File: config.mk
export PLATFORM = ihp-sg13g2
export DESIGN_NAME = wb_sample_fifo_slave
export DESIGN_NICKNAME = d
export VERILOG_FILES = /design/src/rtl/wb_dsp_pkg.sv /design/src/rtl/wb_dsp_sync_fifo.sv /design/src/rtl/wb_sample_fifo_slave.sv
export SDC_FILE = /design/constraint.sdc
export NUM_CORES = 1
export LEC_CHECK = 0
export BUFFER_PORTS_ARGS = -buffer_cell sg13g2_buf_2
export CAP_MARGIN = 10
export CORE_ASPECT_RATIO = 1.1
export CORE_UTILIZATION = 55
export DETAILED_ROUTE_END_ITERATION = 8
export HOLD_SLACK_MARGIN = 0.1
export PLACE_DENSITY_LB_ADDON = 0.25
export SETUP_SLACK_MARGIN = 0.15
export SYNTH_ARGS = -nofsm -noshare
export SYNTH_HDL_FRONTEND = slang
export SYNTH_SLANG_ARGS = --single-unit
File: constraint.sdc
create_clock -name wb_clk_i -period 1.4 [get_ports wb_clk_i]
set_input_delay 0.28 -clock wb_clk_i [delete_from_list [all_inputs] [get_ports wb_clk_i]]
set_output_delay 0.28 -clock wb_clk_i [all_outputs]
set_load 0.005 [all_outputs]
File: src/rtl/wb_dsp_pkg.sv
// Register map and bit positions shared by the Wishbone sample FIFO slave.
package wb_dsp_pkg;

  localparam logic [1:0] REG_CTRL   = 2'd0;
  localparam logic [1:0] REG_STATUS = 2'd1;
  localparam logic [1:0] REG_DATA   = 2'd2;

  localparam int unsigned CTRL_EN    = 0;
  localparam int unsigned CTRL_FLUSH = 1;
  localparam int unsigned STAT_EMPTY = 16;
  localparam int unsigned STAT_FULL  = 17;
  localparam int unsigned STAT_OVF   = 18;

  typedef enum logic [1:0] {
    RegCtrl   = REG_CTRL,
    RegStatus = REG_STATUS,
    RegData   = REG_DATA,
    RegRsvd   = 2'd3
  } reg_sel_e;

endpackage

File: src/rtl/wb_dsp_sync_fifo.sv
// Synchronous sample FIFO with occupancy counter; flush beats push and pop.
module wb_dsp_sync_fifo #(
  parameter int unsigned DATA_WIDTH = 32,
  parameter int unsigned FIFO_DEPTH = 16,
  parameter int unsigned FIFO_AW    = 4
) (
  input  logic                  clk,
  input  logic                  rst,
  input  logic                  push,
  input  logic                  pop,
  input  logic                  flush,
  input  logic [DATA_WIDTH-1:0] din,
  output logic [DATA_WIDTH-1:0] dout,
  output logic [FIFO_AW:0]      level,
  output logic                  full,
  output logic                  empty
);

  localparam logic [FIFO_AW:0] DEPTH_LVL = FIFO_DEPTH[FIFO_AW:0];

  logic [DATA_WIDTH-1:0] mem [FIFO_DEPTH];
  logic [FIFO_AW-1:0]    wr_ptr;
  logic [FIFO_AW-1:0]    rd_ptr;
  logic                  do_push;
  logic                  do_pop;

  assign full    = (level == DEPTH_LVL);
  assign empty   = (level == '0);
  // A push into a full FIFO is only legal when a pop frees the slot this cycle.
  assign do_push = push & (~full | pop) & ~flush;
  assign do_pop  = pop & ~empty & ~flush;
  assign dout    = mem[rd_ptr];

  always_ff @(posedge clk) begin
    if (rst) begin
      for (int i = 0; i < int'(FIFO_DEPTH); i++) begin
        mem[i] <= '0;
      end
    end else if (do_push) begin
      mem[wr_ptr] <= din;
    end
  end

  always_ff @(posedge clk) begin
    if (rst || flush) begin
      wr_ptr <= '0;
      rd_ptr <= '0;
      level  <= '0;
    end else begin
      if (do_push) begin
        wr_ptr <= wr_ptr + 1'b1;
      end
      if (do_pop) begin
        rd_ptr <= rd_ptr + 1'b1;
      end
      case ({do_push, do_pop})
        2'b10:   level <= level + 1'b1;
        2'b01:   level <= level - 1'b1;
        default: level <= level;
      endcase
    end
  end

endmodule

File: src/rtl/wb_sample_fifo_slave.sv
// Wishbone classic slave that buffers written samples and streams them out valid/ready.
module wb_sample_fifo_slave
  import wb_dsp_pkg::*;
#(
  parameter int unsigned DATA_WIDTH = 32,
  parameter int unsigned FIFO_DEPTH = 16,
  parameter int unsigned FIFO_AW    = 4
) (
  input  logic                  wb_clk_i,
  input  logic                  wb_rst_i,
  input  logic [3:0]            wb_adr_i,
  input  logic [DATA_WIDTH-1:0] wb_dat_i,
  output logic [DATA_WIDTH-1:0] wb_dat_o,
  input  logic                  wb_we_i,
  input  logic [3:0]            wb_sel_i,
  input  logic                  wb_cyc_i,
  input  logic                  wb_stb_i,
  output logic                  wb_ack_o,
  output logic [DATA_WIDTH-1:0] sample_o,
  output logic                  sample_valid_o,
  input  logic                  sample_ready_i,
  output logic                  irq_o
);

  logic                  ack;
  logic [DATA_WIDTH-1:0] rd_dat;
  logic                  en;
  logic                  ovf;
  reg_sel_e              sel;
  logic                  req;
  logic                  wr;
  logic                  push_req;
  logic                  flush;
  logic                  ovf_clr;
  logic                  pop;
  logic                  overflow;
  logic [DATA_WIDTH-1:0] rdata;
  logic [FIFO_AW:0]      level;
  logic                  full;
  logic                  empty;
  logic                  unused_bus;

  assign unused_bus = ^{wb_sel_i, wb_adr_i[1:0]};

  assign sel      = reg_sel_e'(wb_adr_i[3:2]);
  // Gating with ack makes a held strobe produce one access every other cycle.
  assign req      = wb_cyc_i & wb_stb_i & ~ack;
  assign wr       = req & wb_we_i;
  assign push_req = wr && (sel == RegData);
  assign flush    = wr && (sel == RegCtrl) && wb_dat_i[CTRL_FLUSH];
  assign ovf_clr  = wr && (sel == RegStatus) && wb_dat_i[STAT_OVF];

  assign sample_valid_o = en & ~empty;
  assign pop            = sample_valid_o & sample_ready_i;
  assign overflow       = push_req & full & ~pop;

  always_comb begin
    rdata = '0;
    case (sel)
      RegCtrl: begin
        rdata[CTRL_EN] = en;
      end
      RegStatus: begin
        rdata[FIFO_AW:0]  = level;
        rdata[STAT_EMPTY] = empty;
        rdata[STAT_FULL]  = full;
        rdata[STAT_OVF]   = ovf;
      end
      default: rdata = '0;
    endcase
  end

  always_ff @(posedge wb_clk_i) begin
    if (wb_rst_i) begin
      ack    <= 1'b0;
      rd_dat <= '0;
      en     <= 1'b0;
      ovf    <= 1'b0;
    end else begin
      ack    <= req;
      rd_dat <= (req && !wb_we_i) ? rdata : '0;
      if (wr && (sel == RegCtrl)) begin
        en <= wb_dat_i[CTRL_EN];
      end
      if (overflow) begin
        ovf <= 1'b1;
      end else if (ovf_clr) begin
        ovf <= 1'b0;
      end
    end
  end

  assign wb_ack_o = ack;
  assign wb_dat_o = rd_dat;
  assign irq_o    = ovf;

  wb_dsp_sync_fifo #(
    .DATA_WIDTH (DATA_WIDTH),
    .FIFO_DEPTH (FIFO_DEPTH),
    .FIFO_AW    (FIFO_AW)
  ) u_fifo (
    .clk   (wb_clk_i),
    .rst   (wb_rst_i),
    .push  (push_req),
    .pop   (pop),
    .flush (flush),
    .din   (wb_dat_i),
    .dout  (sample_o),
    .level (level),
    .full  (full),
    .empty (empty)
  );

endmodule
# Word level (Yosys, flattened, before mapping)
# Memories as Yosys holds them, arrays and structs flattened. A register that Yosys moved wholly into a read port is not among the register bits.
# Cells that the tools add are included.
dict set report totals {
  reg_bits 48
  ramBits 512
  inputBits 46
  wordCells 67
  n_memories 1
}
# memory words word_bits rd rd_ports_with_merged_regs write_ports line_no
set mem_list {}
lappend mem_list {u_fifo.mem 16 32 1 1 16 wb_dsp_sync_fifo.sv:21} ;# logic [DATA_WIDTH-1:0] mem [FIFO_DEPTH];
dict set report op_classes {
  addsub 4
  n_eq_ne 5
  n_mux 14
  bitwise_logic 19
  n_reduce_logical 15
}
# cell n
set ops {}
lappend ops {{32-bit two-way mux} 1}
lappend ops {{32-bit OR reduction} 1}
lappend ops {{4-bit two-way mux} 3}
lappend ops {{1-bit bitwise AND} 11}
lappend ops {{5-bit case mux with 2 select lines} 1}
lappend ops {{4-bit by 1-bit adder with 4-bit output (second input constant)} 2}
lappend ops {{1-bit two-way mux} 8}
lappend ops {{1-bit NOT} 7}
lappend ops {{1-bit logical AND} 6}
lappend ops {{5-bit by 1-bit adder with 5-bit output (second input constant)} 1}
lappend ops {{5-bit == test (second input constant)} 1}
lappend ops {{5-bit zero test} 1}
lappend ops {{5-bit by 1-bit subtractor with 5-bit output (second input constant)} 1}
lappend ops {{2-bit by 1-bit == test with 1-bit output (second input constant)} 2}
lappend ops {{2-bit == test (second input constant)} 2}
lappend ops {{2-bit nonzero test} 2}
lappend ops {{3-bit OR reduction} 1}
lappend ops {{2-bit zero test} 1}
lappend ops {{1-bit case mux with 2 select lines} 1}
lappend ops {{2-bit OR reduction} 1}
lappend ops {{1-bit zero test} 1}
lappend ops {{1-bit logical OR} 1}
lappend ops {{1-bit OR} 1}

# Longest topological paths before layout
# Gate-level depths: netlist of run 1.
dict set report logic_depth {
  word_depth 12
  mapped_depth 10
  mapped_depth_nobuf 5
}

# Cells and area by module
# A second synthesis of run 1 with hierarchy kept.
dict set report unflattened {
  hier_cells 2484
  hier_area_um2 50799.4
}
# module instances cells_per_inst area_each_um2 seq_area_each_um2
set modules_own_cells {}
lappend modules_own_cells {wb_dsp_sync_fifo 1 2417 49765.2 25915.1}
lappend modules_own_cells {wb_sample_fifo_slave 1 67 1034.2 538.9}

# Least setup slack after synthesis of run 1
# OpenSTA, ideal clock, no wires.
dict set report synth_timing {
  path_type {input to register}
  startpoint {in wb_stb_i}
  endpoint {mem u_fifo.mem[9][10]}
  setup_ns 0.118
  t_arrival_ns 1.356
  t_required_ns 1.282
  path_slack_ns -0.074
  cell_stages 10
  path_buffers 5
  cell_sequence {and2_1 -> buf_2 -> and4_1 -> buf_8 -> nand2_2 -> buf_8 -> or4_1 -> buf_8 -> buf_16 -> mux2_1}
}
# element line_no
set synth_rtl {}
lappend synth_rtl {{start: declaration} wb_sample_fifo_slave.sv:17} ;# input logic wb_stb_i,
lappend synth_rtl {{end: declaration} wb_dsp_sync_fifo.sv:21}

==> results of run 1 <==
critical path: cells and delay by family (launching register included):
family                 cells  cell delay (ns)
flip-flops                 1             0.21
buffers and inverters      3             0.34
multiplexers               2             0.52
layer usage:
layer,up-vias,routed length (um),track usage [%]
Metal1,10500,-,-
Metal2,10200,63400,31.9
Metal3,828,46000,18.1
Metal4,4,6470,0.398
Metal5,-,2,0
through the flow:
step	power, mW	TNS (ns)	setup WS (ns)	hold slack [ns]	instance area, sq um
after global placement	21.9	-80.29	-0.294	0.281	59200
after floorplan	21.7	-3.68	-0.0399	0.272	55900
final	36.9	-48.63	-0.314	0.151	69900
after CTS	36.7	-25.44	-0.372	0.102	68300
after detailed placement	21.9	-88.63	-0.373	0.288	59300
after global routing	37.5	-94.89	-0.450	0.114	69900
worst paths after layout:
| kind | start | to | cells after the start |
|---|---|---|---|
| worst max-delay path | flip-flop | sample_o[27] | 5 |
| worst min-delay path | wb_dat_i[24] | u_fifo.mem[4][24] | 3 |
| worst max register to register | u_fifo.level[0] | u_fifo.mem[5][1] | 9 |
| worst min register to register | irq_o | wb_dat_o[18] | 1 |
cells by family (layout without fill, tap and decap cells):
group | count (synthesis) | after routing | share of synthesized area, %
xor gates and xnor gates | 7 | 7 | 0.199
DFF | 540 | 540 | 51.8
buffers and inverters | 318 | 776 | 7.39
other | 2 | 564 | 0.0284
AOI/OAI and AO/OA | 299 | 299 | 5.32
and+or+nand+nor | 908 | 908 | 15.2
muxes | 389 | 389 | 20.1
sequential cells by signal, indices dropped and copies added, names as in the netlist, named ones only:
| register | flops |
|---|---|
| wb_ack_o | 1 |
| wb_dat_o | 8 |
| en | 1 |
| u_fifo.wr_ptr | 4 |
| u_fifo.rd_ptr | 4 |
| u_fifo.level | 5 |
| u_fifo.mem | 512 |
| irq_o | 1 |
power by group:
| part | total, mW | internal (mW) | switching, mW |
|---|---|---|---|
| combinational | 0.960 | 0.346 | 0.613 |
| clock | 15.0 | 10.1 | 4.94 |
| sequential | 20.9 | 20.9 | 0.00540 |
timing repair:
| action | 4_1_cts | 5_1_grt |
|---|---|---|
| hold buffers | 6 | 0 |
| pin swaps | 195 | 130 |
| resized for setup | 438 | 120 |
| hold endpoints to repair | 11 | 0 |
| setup buffers | 66 | 42 |
| endpoints found under the setup margin | 549 | 562 |
cell usage in the layout, fill, tap and decap left out, drive strengths merged:
cell / count
buf: 766
tiehi: 540
dfrbpq: 540
nand2: 329
nand2b: 262
o21ai: 260
mux2: 229
nor2b: 227
mux4: 160
a21oi: 37
tielo: 24
nor2: 19
and2: 15
nor4: 15
or4: 9
nor3: 8
or2: 7
xor2: 6
dlygate4sd3: 6
nand3: 4
nand4: 4
inv: 4
or3: 3
and3: 3
and4: 2
a22oi: 2
xnor2: 1
nand3b: 1
layout make-up:
cell class | count | area [sq um] | area share (%)
clock buffer | 97 | 4400 | 6.30
clock inverter | 1 | 10.9 | 0.0156
inverter | 3 | 16.3 | 0.0234
multi-input combinational | 1603 | 22000 | 31.4
sequential | 540 | 26500 | 37.9
tie | 564 | 4090 | 5.86
timing repair buffer | 675 | 12900 | 18.5
==> results.txt, run 1 <==
----------------------------------------------------
[Layout]
  Diodes inserted ... 0
  Post-layout instance count excluding filler cells ... 3483
  Util after Layout ... 75.9%
  Fraction of final layout cells with drive strength greater than 1 ... 23.1%
  Filler instances ... 3280
  Post-layout net count ... 3518
  Area added between synthesis and finish ... 36.9%

[Critical path]
  Slowest Stage Delay on Critical Path ... 0.27 ns
  Cell-by-cell listing of the critical path ... buf_8 -> buf_16 -> mux4_1 -> mux4_1 -> buf_2
  Library cell appearing most often on the critical path ... mux4_1
  CP max stage cell ... mux4_1
  Data arrival at the endpoint of the critical path ... 1.43 ns
  Endpoint required time on the critical path ... 1.12 ns
  Category of the worst setup path launch point ... flip-flop
  Internal reg-to-reg setup slack ... -0.17 ns
  Type of the setup path with the least slack ... flip-flop to output port
  Maximum fanout along the worst path ... 8
  Capturing element type of the critical path ... output port

[Logic synthesis]
  Unique cell type count in the Yosys netlist ... 34
  Library cell occupying the most area in the post-synthesis netlist ... dfrbpq_1
  Post-synthesis average cell area ... 20.7 sq um
  Top area cells in the synthesized netlist ... dfrbpq_1, mux4_1, mux2_1, nand2_1, nand2b_1
  Predominant post-synthesis flop cell ... dfrbpq_1
  Synthesized cell area ... 51100 sq um
  Synthesized instance count ... 2463
  Number of warnings issued by yosys ... 1
  Most frequent cell after synthesis ... dfrbpq_1
  Area fraction of the dominant cell type after synthesis ... 51.8%
  Seq cells post-synth ... 540
  Share of the yosys chip area belonging to registers ... 51.8%
  Commonest cells in the netlist ... dfrbpq_1, nand2_1, nand2b_1

[Timing]
  Tightest Pin Transition ... 0.288 ns
  Pins over their fanout limit ... 1
  Slew HR ... 88.5%
  Maximum clock rate ... 583 MHz
  Share of the cycle needed by the critical path after routing ... 122%
  Post-route setup slack ... -0.314 ns
  Crit path time final ... 1.71 ns
  Unrepaired setup endpoints after global routing ... yes
  Setup-violating endpoint count in the final report ... 525
  Hold Violations, Final ... 0
  Slew Viols, Final ... 0
  Skew final ... 0.00800 ns

[Floorplanning]
  Chip width ... 326 um
  Height of the die ... 355 um
  FP Rows ... 84
  N_taps ... 0
  Die Area ... 115000 sq um
  Initial core utilization ... 55.5%
  Number of ports placed on the die boundary ... 113
  Area of the core ... 92100 sq um

[CTS]
  Maximum level of the CTS H-tree ... 4
  CTS root buf ... buf_16
  CTS buffer count ... 85
  Clock sinks ... 540
  Clk slew on worst S/H paths ... 0.03 ns
  Clock latency at the later pin of the worst-skew pair ... 0.33 ns
  TritonCTS clock tree ... built
  Buffer depth of the longest clock path ... 3

[GRT]
  Remaining Overflow, GRT ... 0
  Number of global-route vias before repair ... 21.8k
  First-pass GRT wire length ... 166 mm
  Number of antenna violations at the first check in global routing ... 0
  Combined global-route utilization of all metal layers ... 12.2%
  Pin count of the biggest net entering global routing ... 17

[Status]
  Violations in the final reports ... fanout limit, setup timing
  Result of the run ... finished, violations left

[Power]
  Largest vdd supply drop ... 0.0299 V
  Power per cell area ... 528 nW/um^2
  Cell leakage power ... 2110 nW

[Drt]
  Detailed Route WL ... 116 mm
  DR pass1 iterations ... 5
  Routed length per instance ... 33.3 um
  Post-detailed-route count of antenna-violating nets ... 0
  Routed via count ... 21.6k
  Average vias per placed instance ... 6.19
  Drt initial violations ... 1315
  Final routed DRC violation total ... 0

[Job]
  Max-cap violations ... 0

[Place]
  Detailed Place HPWL ... 76.6 mm
  Placed Instances ... 3271
  Weighted congestion at the end of routability-driven global placement ... 0.499
  Port buffer count ... 82

[Min path]
  Hold Path Class ... input pin to flip-flop

----------------------------------------------------
No activity file was read; power rests on OpenSTA's default activity.
==> run 2: changes to the inputs <==
--- a/config.mk
+++ b/config.mk
@@ -11,7 +11,7 @@
 export CORE_UTILIZATION = 55
 export DETAILED_ROUTE_END_ITERATION = 8
 export HOLD_SLACK_MARGIN = 0.1
-export PLACE_DENSITY_LB_ADDON = 0.25
+export PLACE_DENSITY = 0.78
 export SETUP_SLACK_MARGIN = 0.15
 export SYNTH_ARGS = -nofsm -noshare
 export SYNTH_HDL_FRONTEND = slang
==> results.txt, run 2 (synthesized netlist as in run 1, its figures left out) <==
----------------------------------------------------
[Layout]
  Largest register by flop count ... u_fifo.mem
  Filler instances ... 3141
  Leading cell type in the layout, fill and taps excluded ... tiehi
  Fraction of final layout cells with drive strength greater than 1 ... 23.0%
  Max reg flops ... 512
  Area added between synthesis and finish ... 36.4%
  Diodes inserted ... 0
  Most frequent cells in the layout ... tiehi, dfrbpq_1, nand2b_1, o21ai_1, buf_1
  Post-layout instance count excluding filler cells ... 3504
  Post-layout net count ... 3539

[Critical path]
  Type of the setup path with the least slack ... flip-flop to output port
  Source of the worst register-to-register timing path ... u_fifo.level[0]
  Capturing element type of the critical path ... output port
  Cell family contributing the most delay on the critical path ... multiplexers
  Category of the worst setup path launch point ... flip-flop
  Slowest Stage Delay on Critical Path ... 0.24 ns
  Terminus of the critical flop-to-flop path ... u_fifo.mem[11][31]
  Endpoint required time on the critical path ... 1.12 ns
  Data arrival at the endpoint of the critical path ... 1.45 ns
  CP max stage cell ... mux4_1
  Logic depth of the worst register-to-register path ... 10
  CP endpoint ... sample_o[28]
  Maximum fanout along the worst path ... 7
  Crit path buf inv count ... 4
  Number of stages on the worst setup path ... 6
  Internal reg-to-reg setup slack ... -0.22 ns
  Library cell appearing most often on the critical path ... mux4_1
  Cell-by-cell listing of the critical path ... buf_8 -> buf_16 -> buf_4 -> mux4_1 -> mux4_1 -> buf_2

[CTS]
  CTS buffer count ... 85
  CTS root buf ... buf_16
  Clock latency at the later pin of the worst-skew pair ... 0.34 ns
  Clk slew on worst S/H paths ... 0.03 ns
  Buffer depth of the longest clock path ... 3
  Clock sinks ... 540
  Maximum level of the CTS H-tree ... 4
  TritonCTS clock tree ... built

[Power]
  Cell leakage power ... 2150 nW
  Power per cell area ... 532 nW/um^2
  Largest vdd supply drop ... 0.00994 V

[Drt]
  Drt initial violations ... 1951
  Sum of Metal3 wire segment lengths after detailed routing ... 48.3 mm
  Routed via count ... 23.5k
  Detailed Route WL ... 133 mm
  Metal4 layer wire length in the routed design ... 15.0 mm
  Final routed DRC violation total ... 0
  Routed length per instance ... 38.1 um
  Metal2 wire length ... 70.1 mm
  DR pass1 iterations ... 5
  Post-detailed-route count of antenna-violating nets ... 0
  Average vias per placed instance ... 6.72

[Timing]
  Unrepaired setup endpoints after global routing ... yes
  Accumulated negative setup slack ... -67.73 ns
  Pins over their fanout limit ... 1
  Share of the cycle needed by the critical path after routing ... 123%
  Crit path time final ... 1.73 ns
  Maximum clock rate ... 579 MHz
  Tightest Pin Transition ... 0.297 ns
  Skew final ... 0.0263 ns
  Slew Viols, Final ... 0
  Setup-violating endpoint count in the final report ... 533
  Slew HR ... 88.2%
  Hold Violations, Final ... 0
  Post-route setup slack ... -0.327 ns

[Floorplanning]
  Area of the core ... 92100 sq um
  FP Rows ... 84
  Chip width ... 326 um
  Number of ports placed on the die boundary ... 113
  Height of the die ... 355 um
  Initial core utilization ... 55.5%
  N_taps ... 0
  Die Area ... 115000 sq um

[GRT]
  Combined global-route utilization of all metal layers ... 12.9%
  Pin count of the biggest net entering global routing ... 17
  GRT busiest layer ... Metal2
  Metal3 routing resource usage after global routing ... 17.5%
  Metal4 track utilization from global routing ... 1.33%
  Remaining Overflow, GRT ... 0
  Number of global-route vias before repair ... 21.9k
  First-pass GRT wire length ... 173 mm
  Number of antenna violations at the first check in global routing ... 0
  Metal2 usage ... 34.6%

[Status]
  Violations in the final reports ... fanout limit, setup timing
  Result of the run ... finished, violations left

[Place]
  Port buffer count ... 82
  Detailed Place HPWL ... 76.4 mm
  Placed Instances ... 3254
  Weighted congestion at the end of routability-driven global placement ... 0.490

[Min path]
  Startpoint of the lowest-slack hold path ... wb_dat_i[15]
  Hold Path Class ... input pin to flip-flop

[Job]
  Max-cap violations ... 0

----------------------------------------------------
[run 2: cell count changes in the layout (fill, tap and decap cells not counted), sizes merged]
cell  delta
buf     +21
[run 2: final cells by class]
class,count,area (sq um),area share (%)
multi-input cells,1603,21900,31.5
flip-flops and latches,540,26500,38.0
clock inverters,1,10.9,0.0156
repair buffers,696,12700,18.2
clock buffers,97,4400,6.32
tie cells,564,4090,5.88
inverters,3,16.3,0.0235
[run 2: repair_timing]
| item | 4_1_cts | 5_1_grt |
|---|---|---|
| cloned | 0 | 0 |
| setup endpoints to repair | 546 | 561 |
| setup buffers | 75 | 71 |
| pin swaps | 168 | 122 |
| resized for setup | 339 | 250 |
| endpoints found under the hold margin | 2 | 5 |
| hold buffers | 2 | 4 |
[run 2: metal layers]
layer / share of wire (%) / vias to the layer above
Metal4: 11 / 18
Metal1: - / 10500
Metal2: 53 / 11500
Metal3: 36 / 1555
Metal5: 0.046 / -
[run 2: worst min-delay path by stage]
stage                   endpoint  slack, ns  cells past startpoint
2_1_floorplan  u_fifo.mem[7][23]       0.27                      2
3_3_place_gp    u_fifo.mem[7][7]       0.28                      2
3_5_place_dp        wb_dat_o[18]       0.29                      1
4_1_cts        u_fifo.mem[6][25]       0.10                      3
5_1_grt        u_fifo.mem[6][13]       0.09                      3
6_report       u_fifo.mem[6][15]       0.16                      3
[run 2: through the flow]
| stage | hold WS, ns | area (sq um) | total power [mW] | utilization (%) | setup slack [ns] |
|---|---|---|---|---|---|
| final | 0.156 | 69600 | 37.0 | 75.6 | -0.327 |
| after global placement | 0.282 | 58600 | 21.9 | 63.6 | -0.577 |
| after detailed placement | 0.286 | 58600 | 21.9 | 63.6 | -0.598 |
| after global routing | 0.0892 | 69600 | 37.6 | 75.6 | -0.450 |
| after floorplan | 0.272 | 55900 | 21.7 | - | -0.0399 |
| after CTS | 0.101 | 66800 | 36.7 | 72.5 | -0.341 |
[run 2: power breakdown]
| part | internal, mW | switching (mW) | total, mW |
|---|---|---|---|
| sequential | 20.9 | 0.00601 | 20.9 |
| clock | 10.1 | 5.04 | 15.1 |
| combinational | 0.325 | 0.656 | 0.982 |
[run 2: worst reg2reg max path: cells and delay by family, from the launching register on]
kind / cells / stage delay, ns
DFF: 1 / 0.19
buffers and inverters: 5 / 0.49
muxes: 1 / 0.17
and+or+nand+nor: 4 / 0.65
==> run 3: changes to the inputs <==
--- a/config.mk
+++ b/config.mk
@@ -11,7 +11,7 @@
 export CORE_UTILIZATION = 55
 export DETAILED_ROUTE_END_ITERATION = 8
 export HOLD_SLACK_MARGIN = 0.1
-export PLACE_DENSITY = 0.78
+export PLACE_DENSITY_LB_ADDON = 0.1
 export SETUP_SLACK_MARGIN = 0.15
 export SYNTH_ARGS = -nofsm -noshare
 export SYNTH_HDL_FRONTEND = slang
==> constraint.sdc (replaced) <==
create_clock -name wb_clk_i -period 2 [get_ports wb_clk_i]
set_input_delay 0.4 -clock wb_clk_i [delete_from_list [all_inputs] [get_ports wb_clk_i]]
set_output_delay 0.4 -clock wb_clk_i [all_outputs]
set_load 0.005 [all_outputs]
==> results.txt, run 3 (synthesized netlist as in run 1, its figures left out) <==
----------------------------------------------------
[CTS]
  CTS root buf ... buf_16
  TritonCTS clock tree ... built
  Buffer depth of the longest clock path ... 3
  Maximum level of the CTS H-tree ... 4
  Clk slew on worst S/H paths ... 0.02 ns
  Clock sinks ... 540
  CTS buffer count ... 85
  Clock latency at the later pin of the worst-skew pair ... 0.33 ns

[Status]
  Result of the run ... finished, violations left
  Violations in the final reports ... fanout limit

[GRT]
  First-pass GRT wire length ... 151 mm
  Remaining Overflow, GRT ... 0
  Combined global-route utilization of all metal layers ... 11.1%
  Number of global-route vias before repair ... 20.5k
  Pin count of the biggest net entering global routing ... 17
  Number of antenna violations at the first check in global routing ... 0

[Layout]
  Filler instances ... 4192
  Leading cell type in the layout, fill and taps excluded ... tiehi
  Max reg flops ... 512
  Diodes inserted ... 0
  Post-layout instance count excluding filler cells ... 3289
  Fraction of final layout cells with drive strength greater than 1 ... 11.3%
  Area added between synthesis and finish ... 20.5%
  Largest register by flop count ... u_fifo.mem
  Most frequent cells in the layout ... tiehi, dfrbpq_1, nand2_1, nand2b_1, o21ai_1
  Post-layout net count ... 3324
  Final design instance area without fill ... 61500 sq um

[Floorplanning]
  FP Rows ... 84
  N_taps ... 0
  Chip width ... 326 um
  Initial core utilization ... 55.5%
  Area of the core ... 92100 sq um
  Die Area ... 115000 sq um
  Height of the die ... 355 um
  Number of ports placed on the die boundary ... 113

[Place]
  Placed Instances ... 3167
  Placed Instance Area ... 55800 sq um
  Detailed Place HPWL ... 73.1 mm
  Port buffer count ... 82
  Weighted congestion at the end of routability-driven global placement ... 0.488
  Worst slack at placement ... -0.147 ns

[Critical path]
  Internal reg-to-reg setup slack ... 0.29 ns
  Source of the worst register-to-register timing path ... u_fifo.level[2]
  Maximum fanout along the worst path ... 6
  Data arrival at the endpoint of the critical path ... 1.42 ns
  Capturing element type of the critical path ... output port
  Logic depth of the worst register-to-register path ... 7
  Endpoint required time on the critical path ... 1.60 ns
  Terminus of the critical flop-to-flop path ... u_fifo.mem[10][7]
  Category of the worst setup path launch point ... flip-flop
  Type of the setup path with the least slack ... flip-flop to output port

[Min path]
  Hold Path Class ... input pin to flip-flop
  Startpoint of the lowest-slack hold path ... wb_dat_i[29]
  Worst Hold Path Cells ... 3
  Destination of the worst hold path ... u_fifo.mem[0][29]

[Timing]
  Skew final ... 0.0105 ns
  Tightest Pin Transition ... 0.388 ns
  Crit path time final ... 1.82 ns
  Hold Violations, Final ... 0
  Unrepaired setup endpoints after global routing ... yes
  Slew HR ... 84.5%
  Setup-violating endpoint count in the final report ... 0
  Post-route setup slack ... 0.180 ns
  Slew Viols, Final ... 0
  Maximum clock rate ... 549 MHz
  Share of the cycle needed by the critical path after routing ... 91.0%
  Accumulated negative setup slack ... 0 ns
  Hold slack final ... 0.242 ns
  Pins over their fanout limit ... 1

[Power]
  Largest vdd supply drop ... 0.00786 V
  Cell leakage power ... 2340 nW
  Power per cell area ... 416 nW/um^2

[Job]
  Max-cap violations ... 0

[Drt]
  Sum of Metal3 wire segment lengths after detailed routing ... 41.1 mm
  Metal2 wire length ... 55.9 mm
  Metal4 layer wire length in the routed design ... 1.84 mm
  Average vias per placed instance ... 5.94
  Final routed DRC violation total ... 0
  Routed via count ... 19.5k
  Routed length per instance ... 30.0 um
  Post-detailed-route count of antenna-violating nets ... 0
  Drt initial violations ... 881
  Detailed Route WL ... 98.8 mm
  DR pass1 iterations ... 5

----------------------------------------------------
## run 3: cell types whose count changed in the layout (fill, tap and decap cells not counted), sizes merged
cell         before  now
buf             787  578
dlygate4sd3       6    0
## run 3: what timing repair did
action,CTS,global route
setup buffers,15,9
resized for setup,84,12
endpoints found under the setup margin,56,136
pin swaps,1,2
hold buffers,0,0
## run 3: worst max-delay path: stages, from the launching register on
cell	delay, ns
dfrbpq_2	0.21
buf_16	0.10
buf_8	0.10
buf_8	0.10
mux4_1	0.24
mux4_1	0.23
buf_2	0.10
## run 3: layer usage
metal | vias up | GRT usage, % | part of all wire, %
Metal1 | 10000 | - | -
Metal2 | 9126 | 28.9 | 57
Metal3 | 351 | 16.7 | 42
Metal4 | 2 | 0.0884 | 1.9
Metal5 | - | 0 | 0.027
## run 3: power by group
group | switching, mW | total [mW] | internal [mW]
clock network | 3.39 | 10.4 | 7.04
logic | 0.358 | 0.533 | 0.175
registers | 0.00423 | 14.7 | 14.6
total | 3.75 | 25.6 | 21.9
## run 3: worst max path at each step
stage | cells past startpoint | slack [ns] | endpoint
global placement | 9 | -0.13 | u_fifo.mem[15][0]
global route | 6 | 0.03 | sample_o[23]
floorplan | 10 | 0.41 | u_fifo.mem[9][10]
finish | 6 | 0.18 | sample_o[23]
detailed placement | 9 | -0.15 | u_fifo.mem[4][26]
CTS | 6 | 0.09 | sample_o[21]
## run 3: final cells by class
cell class | instances | area (sq um) | share of cell area, %
clock inverter | 1 | 10.9 | 0.0177
multi-input combinational | 1603 | 20800 | 33.9
inverter | 3 | 16.3 | 0.0266
sequential | 540 | 26500 | 43.0
tie | 564 | 4090 | 6.66
clock buffer | 97 | 4400 | 7.15
timing repair buffer | 481 | 5680 | 9.24
## run 3: stage by stage
stage	total power [mW]	utilization, %
after floorplan	15.2	-
after global routing	26.1	66.8
after CTS	25.6	66.6
final	25.6	66.8
after global placement	15.3	60.6
after detailed placement	15.3	60.6
